==> src/rtl/rename_free_list_pkg.sv <==
// rtl/rename_free_list_pkg.sv - shared sizes, types and pointer helper for the rename free list
// Contents: register-file sizing localparams, preg/count/pointer typedefs, ptr_add (mod-DEPTH add).
package rename_free_list_pkg;

  localparam int PHY_REG_NUM  = 64;
  localparam int ARCH_REG_NUM = 32;
  localparam int ALLOC_WIDTH  = 4;
  localparam int COMMIT_WIDTH = 4;

  localparam int DEPTH     = PHY_REG_NUM - ARCH_REG_NUM;
  localparam int PREG_W    = $clog2(PHY_REG_NUM);
  localparam int CNT_W     = $clog2(DEPTH + 1);
  localparam int PTR_W     = (DEPTH > 1) ? $clog2(DEPTH) : 1;
  localparam int ALLOC_CW  = $clog2(ALLOC_WIDTH + 1);
  localparam int COMMIT_CW = $clog2(COMMIT_WIDTH + 1);

  typedef logic [PREG_W-1:0]    preg_t;
  typedef logic [CNT_W-1:0]     cnt_t;
  typedef logic [PTR_W-1:0]     ptr_t;
  typedef logic [ALLOC_CW-1:0]  alloc_cnt_t;
  typedef logic [COMMIT_CW-1:0] commit_cnt_t;

  // DEPTH need not be a power of two, so wrap by compare-and-subtract.
  // base < DEPTH and inc <= DEPTH keep the sum below 2*DEPTH, so one
  // subtraction is always enough.
  function automatic ptr_t ptr_add(ptr_t base, logic [PTR_W:0] inc);
    logic [PTR_W:0] sum;
    sum = {1'b0, base} + inc;
    if (sum >= (PTR_W+1)'(DEPTH)) sum = sum - (PTR_W+1)'(DEPTH);
    return sum[PTR_W-1:0];
  endfunction

endpackage

==> src/rtl/rename_free_list_if.sv <==
// rtl/rename_free_list_if.sv - rename/commit side bundle of the physical-register free list
// master: rename + ROB commit side (drives requests, frees, commits, flush)
// slave : free list (drives grant, allocated pregs and counters)
interface rename_free_list_if;
  import rename_free_list_pkg::*;

  logic                                flush_i;
  logic [ALLOC_WIDTH-1:0]              alloc_req_i;
  logic                                alloc_ready_o;
  preg_t [ALLOC_WIDTH-1:0]             alloc_preg_o;
  logic [COMMIT_WIDTH-1:0]             commit_alloc_i;
  logic [COMMIT_WIDTH-1:0]             free_valid_i;
  preg_t [COMMIT_WIDTH-1:0]            free_preg_i;
  cnt_t                                spec_cnt_o;
  cnt_t                                arch_cnt_o;

  modport master (
    output flush_i, alloc_req_i, commit_alloc_i, free_valid_i, free_preg_i,
    input  alloc_ready_o, alloc_preg_o, spec_cnt_o, arch_cnt_o
  );

  modport slave (
    input  flush_i, alloc_req_i, commit_alloc_i, free_valid_i, free_preg_i,
    output alloc_ready_o, alloc_preg_o, spec_cnt_o, arch_cnt_o
  );

endinterface

==> src/rtl/rename_free_list_lane_prefix_count.sv <==
// rtl/rename_free_list_lane_prefix_count.sv - lane popcount with per-lane exclusive prefix ranks
// lanes in : per-lane valid bits
// count out: number of set lanes
// rank  out: for each lane, number of set lanes strictly below it
module lane_prefix_count #(
  parameter  int WIDTH = 4,
  localparam int CW    = $clog2(WIDTH + 1)
) (
  input  logic [WIDTH-1:0]         lanes,
  output logic [CW-1:0]            count,
  output logic [WIDTH-1:0][CW-1:0] rank
);

  logic [CW-1:0] acc;

  always_comb begin
    acc  = '0;
    rank = '0;
    for (int k = 0; k < WIDTH; k++) begin
      rank[k] = acc;
      acc     = acc + CW'(lanes[k]);
    end
    count = acc;
  end

endmodule

==> src/rtl/rename_free_list.sv <==
// rtl/rename_free_list.sv - speculative physical-register free list with one-cycle flush recovery
// clk : clock, all state on rising edge
// rst : synchronous active-high reset
// fl  : rename_free_list_if.slave (alloc request/grant/pregs, commit, free, flush, counters)
module rename_free_list
  import rename_free_list_pkg::*;
(
  input logic              clk,
  input logic              rst,
  rename_free_list_if.slave fl
);

  preg_t mem [DEPTH];

  ptr_t spec_head, arch_head, tail;
  cnt_t spec_cnt, arch_cnt;
  ptr_t spec_head_n, arch_head_n, tail_n;
  cnt_t spec_cnt_n, arch_cnt_n;

  alloc_cnt_t                              alloc_n;
  logic [ALLOC_WIDTH-1:0][ALLOC_CW-1:0]    alloc_rank;
  commit_cnt_t                             free_m;
  logic [COMMIT_WIDTH-1:0][COMMIT_CW-1:0]  free_rank;
  commit_cnt_t                             commit_c;
  logic [COMMIT_WIDTH-1:0][COMMIT_CW-1:0]  commit_rank_unused;

  logic                    grant;
  preg_t [ALLOC_WIDTH-1:0] alloc_preg;

  lane_prefix_count #(.WIDTH(ALLOC_WIDTH)) u_alloc_cnt (
    .lanes (fl.alloc_req_i),
    .count (alloc_n),
    .rank  (alloc_rank)
  );

  lane_prefix_count #(.WIDTH(COMMIT_WIDTH)) u_free_cnt (
    .lanes (fl.free_valid_i),
    .count (free_m),
    .rank  (free_rank)
  );

  lane_prefix_count #(.WIDTH(COMMIT_WIDTH)) u_commit_cnt (
    .lanes (fl.commit_alloc_i),
    .count (commit_c),
    .rank  (commit_rank_unused)
  );

  // Grant only looks at registered spec_cnt: same-cycle frees are not
  // bypassed, so the grant path never depends on free_valid_i.
  assign grant = !fl.flush_i && (cnt_t'(alloc_n) <= spec_cnt);

  always_comb begin
    alloc_preg = '0;
    for (int k = 0; k < ALLOC_WIDTH; k++) begin
      if (fl.alloc_req_i[k])
        alloc_preg[k] = mem[ptr_add(spec_head, (PTR_W+1)'(alloc_rank[k]))];
    end
  end

  assign fl.alloc_ready_o = grant;
  assign fl.alloc_preg_o  = alloc_preg;
  assign fl.spec_cnt_o    = spec_cnt;
  assign fl.arch_cnt_o    = arch_cnt;

  // Flush copies the architectural state including this cycle's commit and
  // free, so speculative state is whole again on the next edge.
  always_comb begin
    arch_head_n = ptr_add(arch_head, (PTR_W+1)'(commit_c));
    arch_cnt_n  = arch_cnt + cnt_t'(free_m) - cnt_t'(commit_c);
    tail_n      = ptr_add(tail, (PTR_W+1)'(free_m));
    spec_head_n = spec_head;
    spec_cnt_n  = spec_cnt + cnt_t'(free_m);
    if (fl.flush_i) begin
      spec_head_n = arch_head_n;
      spec_cnt_n  = arch_cnt_n;
    end else if (grant) begin
      spec_head_n = ptr_add(spec_head, (PTR_W+1)'(alloc_n));
      spec_cnt_n  = spec_cnt + cnt_t'(free_m) - cnt_t'(alloc_n);
    end
  end

  always_ff @(posedge clk) begin
    if (rst) begin
      spec_head <= '0;
      arch_head <= '0;
      tail      <= '0;
      spec_cnt  <= cnt_t'(DEPTH);
      arch_cnt  <= cnt_t'(DEPTH);
      for (int i = 0; i < DEPTH; i++) mem[i] <= preg_t'(ARCH_REG_NUM + i);
    end else begin
      for (int j = 0; j < COMMIT_WIDTH; j++) begin
        if (fl.free_valid_i[j])
          mem[ptr_add(tail, (PTR_W+1)'(free_rank[j]))] <= fl.free_preg_i[j];
      end
      spec_head <= spec_head_n;
      arch_head <= arch_head_n;
      tail      <= tail_n;
      spec_cnt  <= spec_cnt_n;
      arch_cnt  <= arch_cnt_n;
    end
  end

  a_free_overflow: assert property (@(posedge clk) disable iff (rst)
    int'(spec_cnt) + int'(free_m) <= DEPTH);
  a_commit_underflow: assert property (@(posedge clk) disable iff (rst)
    int'(commit_c) <= int'(arch_cnt));
  a_cnt_order: assert property (@(posedge clk) disable iff (rst)
    (spec_cnt <= arch_cnt) && (int'(arch_cnt) <= DEPTH));

endmodule

==> src/flat_wrapper.sv <==
// flat-port wrapper written by rule: the top's interface ports become plain ports
module rename_free_list_flat import rename_free_list_pkg::*;
  (clk, rst, fl_flush_i, fl_alloc_req_i, fl_commit_alloc_i, fl_free_valid_i, fl_free_preg_i, fl_alloc_ready_o, fl_alloc_preg_o, fl_spec_cnt_o, fl_arch_cnt_o);
  rename_free_list_if fl_i ();
  input logic clk;
  input logic rst;
  input wire logic [$bits(fl_i.flush_i)-1:0] fl_flush_i;
  input wire logic [$bits(fl_i.alloc_req_i)-1:0] fl_alloc_req_i;
  input wire logic [$bits(fl_i.commit_alloc_i)-1:0] fl_commit_alloc_i;
  input wire logic [$bits(fl_i.free_valid_i)-1:0] fl_free_valid_i;
  input wire logic [$bits(fl_i.free_preg_i)-1:0] fl_free_preg_i;
  output wire logic [$bits(fl_i.alloc_ready_o)-1:0] fl_alloc_ready_o;
  output wire logic [$bits(fl_i.alloc_preg_o)-1:0] fl_alloc_preg_o;
  output wire logic [$bits(fl_i.spec_cnt_o)-1:0] fl_spec_cnt_o;
  output wire logic [$bits(fl_i.arch_cnt_o)-1:0] fl_arch_cnt_o;
  assign fl_i.flush_i = fl_flush_i;
  assign fl_i.alloc_req_i = fl_alloc_req_i;
  assign fl_i.commit_alloc_i = fl_commit_alloc_i;
  assign fl_i.free_valid_i = fl_free_valid_i;
  assign fl_i.free_preg_i = fl_free_preg_i;
  assign fl_alloc_ready_o = fl_i.alloc_ready_o;
  assign fl_alloc_preg_o = fl_i.alloc_preg_o;
  assign fl_spec_cnt_o = fl_i.spec_cnt_o;
  assign fl_arch_cnt_o = fl_i.arch_cnt_o;
  rename_free_list u_core (.clk(clk), .rst(rst), .fl(fl_i));
endmodule
==> config.mk <==
export PLATFORM = asap7
export DESIGN_NAME = rename_free_list_flat
export DESIGN_NICKNAME = d
export VERILOG_FILES = /design/src/rtl/rename_free_list_pkg.sv /design/src/rtl/rename_free_list_if.sv /design/src/rtl/rename_free_list_lane_prefix_count.sv /design/src/rtl/rename_free_list.sv /design/src/flat_wrapper.sv
export SDC_FILE = /design/constraint.sdc
export NUM_CORES = 1
export LEC_CHECK = 0
export BUFFER_PORTS_ARGS = -buffer_cell BUFx2_ASAP7_75t_R
export CORE_MARGIN = 0.5
export CORE_UTILIZATION = 35
export CORNER = WC
export DETAILED_ROUTE_END_ITERATION = 6
export PLACE_DENSITY = 0.65
export SYNTH_ARGS = -nofsm -noshare
export SYNTH_HDL_FRONTEND = slang
export SYNTH_HIERARCHICAL = 1
export SYNTH_MINIMUM_KEEP_SIZE = 0
export SYNTH_SLANG_ARGS = --single-unit
==> constraint.sdc <==
# times in ps, capacitances in fF
create_clock -name clk -period 930 [get_ports clk]
set_clock_uncertainty 10 [all_clocks]
set_input_delay 93 -clock clk [delete_from_list [all_inputs] [get_ports clk]]
set_output_delay 93 -clock clk [all_outputs]
set_load 5 [all_outputs]
==> flow_summary.ini, run 1 <==
[status]
status = completed

[cts]
clock_latency_ps = 125
path_clk_slew_ps = 26
cts.sinks = 219
clockBufferDepth = 3
cts_tree = done
h-tree-depth = 1
cts_root_buffer = BUFx8
cts_hold_buf = 0
cts_buffers = 15

[worst_setup_path]
slowest_delay_ps = 106
path_cells = INVx2 > NAND2x1 > FAx1 > INVx3 > BUFx2 > OA211x2 > OR3x1 > AND3x1 > OR3x1 > BUFx2
required_ps = 827
critical_path_class = reg2out
cp_top_family = buffers and inverters
slowest_stage = FAx1
startpoint_type = flip-flop
reg2reg_depth = 9
path_depth = 10
cp.buffers_inverters = 4
cp.arrival_ps = 804
endpoint_kind = output pin
path_max_fanout = 43

[hold_path]
hold_path_class = in2reg
hold_depth = 3

[floorplanning]
die_h_um = 34.6
die_w_um = 34.6
fp-row-count = 124
initial_core_util_pct = 35.2
dieArea_um2 = 1200
core_um2 = 1120
ioPinCount = 76

[yosys]
postSynthCellCount = 3500
ys.warnings.count = 36
synth_area_um2 = 395
syn-mean-instance-area_um2 = 0.113

[sta]
worst_pin_slew_ps = 298
setup_viol = 0
final_max_slew_viol_count = 0
finalHoldViolations = 0
fmaxAchievable_mhz = 1100
fin_crit_ps = 907
finalCritPeriodShare_pct = 97.5
max_slew_margin_pct = 6.82

[place]
hpwlAfterDp_um = 11500
io_buffers = 75
place_area_um2 = 394
dp.cells = 3655
gp_congestion = 0.671

[route]
drt-initial-drc-count = 1575
post_drt_via_cell_ratio = 10.5
wl_m4_um = 3100
wirelength_um = 15400
dr_total_vias = 38600
wl_m2_um = 4770
drtPass1Iterations = 6
drcViolationCount = 0
wl_m3_um = 6870
wl_per_cell_um = 4.18
ant_nets = 0

[global_route]
grt_usage_pct = 14.7
grt_pass1_wl_um = 20800
grt_pass1_vias = 30800
overflow = 0
grt_start_max_net_pins = 60

[final_layout]
drive_above_1_share_pct = 36.2
nets = 3437
num_antenna_cells = 0
stdcell_area_um2 = 401
nFillCells = 5541
post-route-util_pct = 35.7
fin_cells = 3684
area_growth_pct = 1.67

[power]
power_density_nw_per_um2 = 4590
p_leak_nw = 4610
ir_drop_uv = 2290

[run]
maxCapViolations = 0
[worst register-to-register path, delay by kind of cell (launching register included)]
family	cells	stage delay [ps]
and+or+nand+nor	4	225
DFF	1	98
AOI/OAI and AO/OA	1	56
adders and majority gates	1	208
buffers and inverters	3	219
[final timing paths]
path                        from                 end  slack (ps)
max reg2reg       u_core/tail[1]    u_core/mem[2][4]         102
min                          rst      u_core/tail[4]          16
max          u_core/spec_head[0]  fl_alloc_preg_o[7]          23
min reg2reg     u_core/mem[9][5]    u_core/mem[9][5]          68
[flip-flops by register name, summed over array words and instances, names as in the netlist]
register	flops
u_core/mem	192
u_core/fl.arch_cnt_o	6
u_core/fl.spec_cnt_o	6
u_core/arch_head	5
u_core/spec_head	5
u_core/tail	5
[cell usage in the layout (no fill, tap or decap), drive strengths merged, types with 68 or more instances in the layout]
cell type  count
OA22          94
BUF          235
AND4          68
NAND2        526
AND3         127
INV          271
OR5           71
OA21          86
AO22          78
DFFHQN       219
AO221        143
OR3          233
OA211        479
AO21         142
AND2         111
[final cells by class]
type	instances	area, um^2	share of cell area (%)
multi-input cells	2631	291	72.6
well taps	311	9.07	2.26
clock buffers	18	5.04	1.26
flip-flops and latches	219	63.9	15.9
tie cells	14	0.612	0.153
inverters	267	12.6	3.13
repair buffers	217	17.4	4.33
clock inverters	7	1.49	0.371
[stage by stage]
step           hold slack (ps)  TNS (ps)  total power, W  setup WS [ps]
4_1_cts                   16.0         0         0.00180           1.55
3_3_place_gp              68.3     -94.0         0.00162          -21.7
5_1_grt                   17.2     -1.54         0.00187          -1.54
6_report                  15.8         0         0.00184           22.9
2_1_floorplan             64.1      -190         0.00143          -16.9
3_5_place_dp              68.7     -54.5         0.00162          -20.4
[metal layers]
metal	up-vias	share of wire (%)	GRT usage (%)
M1	12800	-	-
M2	20300	31	33.1
M3	4795	45	27.9
M4	655	20	7.40
M5	27	4.3	3.46
M6	0	0.13	0
M7	-	0	0
[power breakdown]
group	switching [W]	internal (W)	total [W]
Clock	0.0000918	0.0000941	0.000186
Combinational	0.000711	0.000568	0.00128
Sequential	0.0000690	0.000302	0.000372
[timing repair]
| item | CTS | global route |
|---|---|---|
| pin swaps | 0 | 3 |
| gates cloned | 0 | 0 |
| setup buffers | 0 | 4 |
| gates resized for setup | 1 | 5 |
| setup endpoints to repair | 5 | 18 |
Note: power is estimated with default switching activity, not from simulation.
==> run 2, diff against run 1 <==
--- a/config.mk
+++ b/config.mk
@@ -7,10 +7,10 @@
 export LEC_CHECK = 0
 export BUFFER_PORTS_ARGS = -buffer_cell BUFx2_ASAP7_75t_R
 export CORE_MARGIN = 0.5
-export CORE_UTILIZATION = 35
+export CORE_UTILIZATION = 45
 export CORNER = WC
 export DETAILED_ROUTE_END_ITERATION = 6
-export PLACE_DENSITY = 0.65
+export PLACE_DENSITY = 0.62
 export SYNTH_ARGS = -nofsm -noshare
 export SYNTH_HDL_FRONTEND = slang
 export SYNTH_HIERARCHICAL = 1
==> flow_summary.ini, run 2 (synthesis results as in run 1) <==
[status]
status = completed

[worst_setup_path]
startpoint_type = input port
critical_path_class = in2out
cp.arrival_ps = 809
r2r_setup_slack_ps = 80
worstSetupStartpoint = fl_alloc_req_i[1]
crit_end = fl_alloc_preg_o[19]
path_max_fanout = 29
path_depth = 13
r2r_start = u_core/tail[1]
required_ps = 827
reg2reg_depth = 9
critPathMostFrequentCell = BUFx2
r2r-end = u_core/mem[2][2]
cp_top_family = buffers and inverters
path_cells = BUFx2 > INVx11 > FAx1 > BUFx2 > NAND2x1 > FAx1 > INVx2 > BUFx3 > OA211x2 > OR3x1 > AND3x1 > OR3x2 > BUFx2
slowest_stage = FAx1
cp.buffers_inverters = 6
slowest_delay_ps = 95
endpoint_kind = output pin

[final_layout]
fin_cells = 3648
top_register = u_core/mem
drive_above_1_share_pct = 36.2
nets = 3439
nFillCells = 4736
post-route-util_pct = 46.2
num_antenna_cells = 0
largest_register_ffs = 192
final_cell_mix = 519 x NAND2x1, 479 x OA211x2, 254 x INVx1
area_growth_pct = 1.74
layout_commonest_cell = NAND2x1

[route]
wl_m2_um = 5080
drcViolationCount = 0
post_drt_via_cell_ratio = 10.5
dr_total_vias = 38200
drt-initial-drc-count = 1854
wirelength_um = 15300
ant_nets = 0
top_layer = M6
wl_m3_um = 6790
drtPass1Iterations = 5
wl_m4_um = 2880
wl_per_cell_um = 4.19

[cts]
path_clk_slew_ps = 23
clockBufferDepth = 3
cts_buffers = 15
cts_hold_buf = 0
clock_latency_ps = 122
cts_root_buffer = BUFx8
cts_tree = done
cts.sinks = 219
h-tree-depth = 1

[place]
io_buffers = 75
hpwlAfterDp_um = 11300
dp.cells = 3617
gp_congestion = 0.669

[global_route]
grt_start_max_net_pins = 69
grt_pass1_vias = 29700
overflow = 0
grt_pass1_wl_um = 20500
grt_usage_pct = 18.6

[sta]
max_slew_margin_pct = 11.7
finalCritPeriodShare_pct = 98.1
fin_crit_ps = 912
setup_viol = 0
final_max_slew_viol_count = 0
fmaxAchievable_mhz = 1100
grt_setup_unrepaired = yes
finalHoldViolations = 0
worst_pin_slew_ps = 282

[floorplanning]
die_w_um = 30.6
fp-row-count = 109
ioPinCount = 76
die_h_um = 30.6
core_um2 = 869
dieArea_um2 = 937
initial_core_util_pct = 45.4

[power]
power_w = 0.00187
ir_drop_uv = 1610
p_leak_nw = 4650
power_density_nw_per_um2 = 4650

[hold_path]
hold_path_class = in2reg
hold_depth = 2

[run]
maxCapViolations = 0
==> run 2: changes by cell type in the layout (fill, tap and decap cells not counted), sizes merged <==
cell,delta
BUF,+5
CKINVDC,-2
INV,-1
==> run 2: where the power goes <==
group / switching (W) / internal, W / total (W)
clock: 0.0000869 / 0.000127 / 0.000214
sequential: 0.0000700 / 0.000302 / 0.000373
combinational: 0.000704 / 0.000571 / 0.00128
total: 0.000861 / 0.00100 / 0.00187
==> run 2: repair_timing <==
item,in CTS,in global routing
pin swaps,2,4
setup buffers,2,3
resized for setup,3,9
cloned,0,1
setup endpoints to repair,7,13
==> run 2: cell type report <==
cell class / instances / area [um^2] / share of cell area, %
tie cells: 14 / 0.612 / 0.153
inverters: 267 / 12.5 / 3.12
flip-flops and latches: 219 / 63.9 / 15.9
multi-input cells: 2631 / 291 / 72.6
well taps: 273 / 7.96 / 1.98
clock inverters: 3 / 0.496 / 0.123
repair inverters: 1 / 0.0583 / 0.0145
clock buffers: 22 / 6.88 / 1.71
repair buffers: 218 / 17.8 / 4.43
==> run 2: metrics by stage <==
| step | setup TNS, ps | cell area, um^2 | setup WS (ps) | hold slack (ps) |
|---|---|---|---|---|
| final | 0 | 402 | 17.5 | 16.9 |
| after global routing | -0.385 | 402 | -0.385 | 12.2 |
| after CTS | 0 | 401 | 0.430 | 12.0 |
| after detailed placement | -4199 | 393 | -76.9 | 69.0 |
| after global placement | -3125 | 393 | -65.0 | 68.3 |
| after floorplan | -190 | 398 | -16.9 | 64.1 |
==> run 2: how the worst min path moves through the flow <==
stage,startpoint,to
2_1_floorplan,u_core/mem[13][2],u_core/mem[13][2]
3_3_place_gp,u_core/mem[11][5],u_core/mem[11][5]
3_5_place_dp,u_core/mem[17][3],u_core/mem[17][3]
4_1_cts,fl_free_preg_i[19],u_core/mem[29][1]
5_1_grt,fl_free_preg_i[19],u_core/mem[29][1]
6_report,fl_free_preg_i[19],u_core/mem[29][1]
==> run 2: per-layer routing <==
metal  up-vias  track usage [%]
M4         490             8.43
M3        4411             34.8
M2       20400             43.9
M5          21             3.91
M7           -                0
M6           0                0
M1       12800                -
==> run 3, diff against run 2 <==
--- a/config.mk
+++ b/config.mk
@@ -11,6 +11,7 @@
 export CORNER = WC
 export DETAILED_ROUTE_END_ITERATION = 6
 export PLACE_DENSITY = 0.62
+export RECOVER_POWER = 50
 export SYNTH_ARGS = -nofsm -noshare
 export SYNTH_HDL_FRONTEND = slang
 export SYNTH_HIERARCHICAL = 1
==> flow_summary.ini, run 3 (synthesis results as in run 1) <==
[status]
status = completed

[place]
hpwlAfterDp_um = 11300
gp_congestion = 0.669
io_buffers = 75
dp_slack_ps = -76.9

[sta]
setup_ws_ps = 21.8
timing.hold.ws_ps = 16.0
fmaxAchievable_mhz = 1100
final_max_slew_viol_count = 0
setup_tns_ps = 0
finalCritPeriodShare_pct = 97.7
finalHoldViolations = 0
worst_pin_slew_ps = 279
setup_viol = 0
max_slew_margin_pct = 12.7
fin_crit_ps = 908
grt_setup_unrepaired = yes

[power]
power_density_nw_per_um2 = 4650
p_switching_w = 0.000859
p_clk_share_pct = 11.5
p_int_w = 0.000999
switching_share_pct = 46.1
power_w = 0.00186
pwr-share-seq_pct = 20.0
ir_drop_uv = 1600
power_frac_comb_pct = 68.5
p_leak_nw = 4640

[route]
drt-initial-drc-count = 1864
ant_nets = 0
drcViolationCount = 0
wl_per_cell_um = 4.19
post_drt_via_cell_ratio = 10.4
wirelength_um = 15300
drtPass1Iterations = 6
dr_total_vias = 37900

[worst_setup_path]
endpoint_kind = output pin
cp.arrival_ps = 805
path_max_fanout = 29
critical_path_class = in2out
required_ps = 827
startpoint_type = input port

[final_layout]
area_growth_pct = 1.50
top_register = u_core/mem
post-route-util_pct = 46.1
nets = 3439
num_antenna_cells = 0
largest_register_ffs = 192
nFillCells = 4745
final_cell_mix = 520 x NAND2x1, 479 x OA211x2, 255 x INVx1
layout_commonest_cell = NAND2x1
drive_above_1_share_pct = 35.9

[floorplanning]
die_h_um = 30.6
initial_core_util_pct = 45.4
core_um2 = 869
dieArea_um2 = 937
die_w_um = 30.6
ioPinCount = 76
fp-row-count = 109

[global_route]
grt_usage_pct = 18.6
grt_pass1_wl_um = 20500
grt_pass1_vias = 29700
grt_start_max_net_pins = 69
overflow = 0

[cts]
cts_tree = done
clockBufferDepth = 3
path_clk_slew_ps = 23
h-tree-depth = 1
cts.sinks = 219
cts_hold_buf = 0
clock_latency_ps = 122
cts_buffers = 15
cts_root_buffer = BUFx8

[hold_path]
hold_path_class = in2reg

[run]
maxCapViolations = 0
run 3: cell type report:
type                            count  area [um^2]  share of cell area, %
Clock inverter                      3        0.496                  0.124
Timing Repair inverter              1       0.0583                 0.0146
Inverter                          267         12.5                   3.12
Multi-Input combinational cell   2631          290                   72.5
Tap cell                          273         7.96                   1.99
Tie cell                           14        0.612                  0.153
Sequential cell                   219         63.9                   15.9
Timing Repair Buffer              218         17.8                   4.44
Clock buffer                       22         6.88                   1.72
run 3: routing by layer:
metal | track usage [%] | share of wire, % | wire, um | vias to the layer above
M7 | 0 | 0 | 0 | -
M6 | 0 | 0.14 | 22 | 0
M5 | 3.91 | 3.5 | 538 | 17
M4 | 8.43 | 19 | 2850 | 463
M3 | 34.8 | 44 | 6770 | 4321
M2 | 43.9 | 33 | 5100 | 20300
M1 | - | - | - | 12800
run 3: what timing repair did:
action	in CTS	in global routing
setup buffers	2	3
pin swaps	2	4
setup endpoints to repair	7	13
cloned	0	1
resized for setup	3	9
run 3: worst paths after layout:
kind                            from                   to  slack, ps  cells past startpoint
setup / recovery   fl_alloc_req_i[1]  fl_alloc_preg_o[19]         22                     13
setup reg to reg      u_core/tail[1]     u_core/mem[2][2]         97                      9
hold reg to reg    u_core/mem[17][3]    u_core/mem[17][3]         69                      1
hold / removal    fl_free_preg_i[19]    u_core/mem[29][1]         16                      2
run 3: worst max-delay path, cell delays in order:
cell and delay, ps:
BUFx2 40, INVx11 14, FAx1 92, BUFx2 44, NAND2x1 23, FAx1 91
INVx2 80, BUFx3 71, OA211x2 68, OR3x1 48, AND3x1 29, OR3x2 56
BUFx2 45
run 3: metrics by stage:
step                cells  cell area, um^2
floorplan            3511              398
global placement     3617              393
detailed placement   3617              393
CTS                  3644              401
global route         3648              401
finish               3648              401
run 3: power by group through the flow:
| stage | clock network [W] | registers, W | logic, W |
|---|---|---|---|
| after detailed placement | 0 | 0.000377 | 0.00124 |
| after global routing | 0.000219 | 0.000374 | 0.00130 |
| after CTS | 0.000213 | 0.000370 | 0.00125 |
| after floorplan | 0 | 0.000349 | 0.00108 |
| final | 0.000214 | 0.000373 | 0.00128 |
| after global placement | 0 | 0.000377 | 0.00124 |
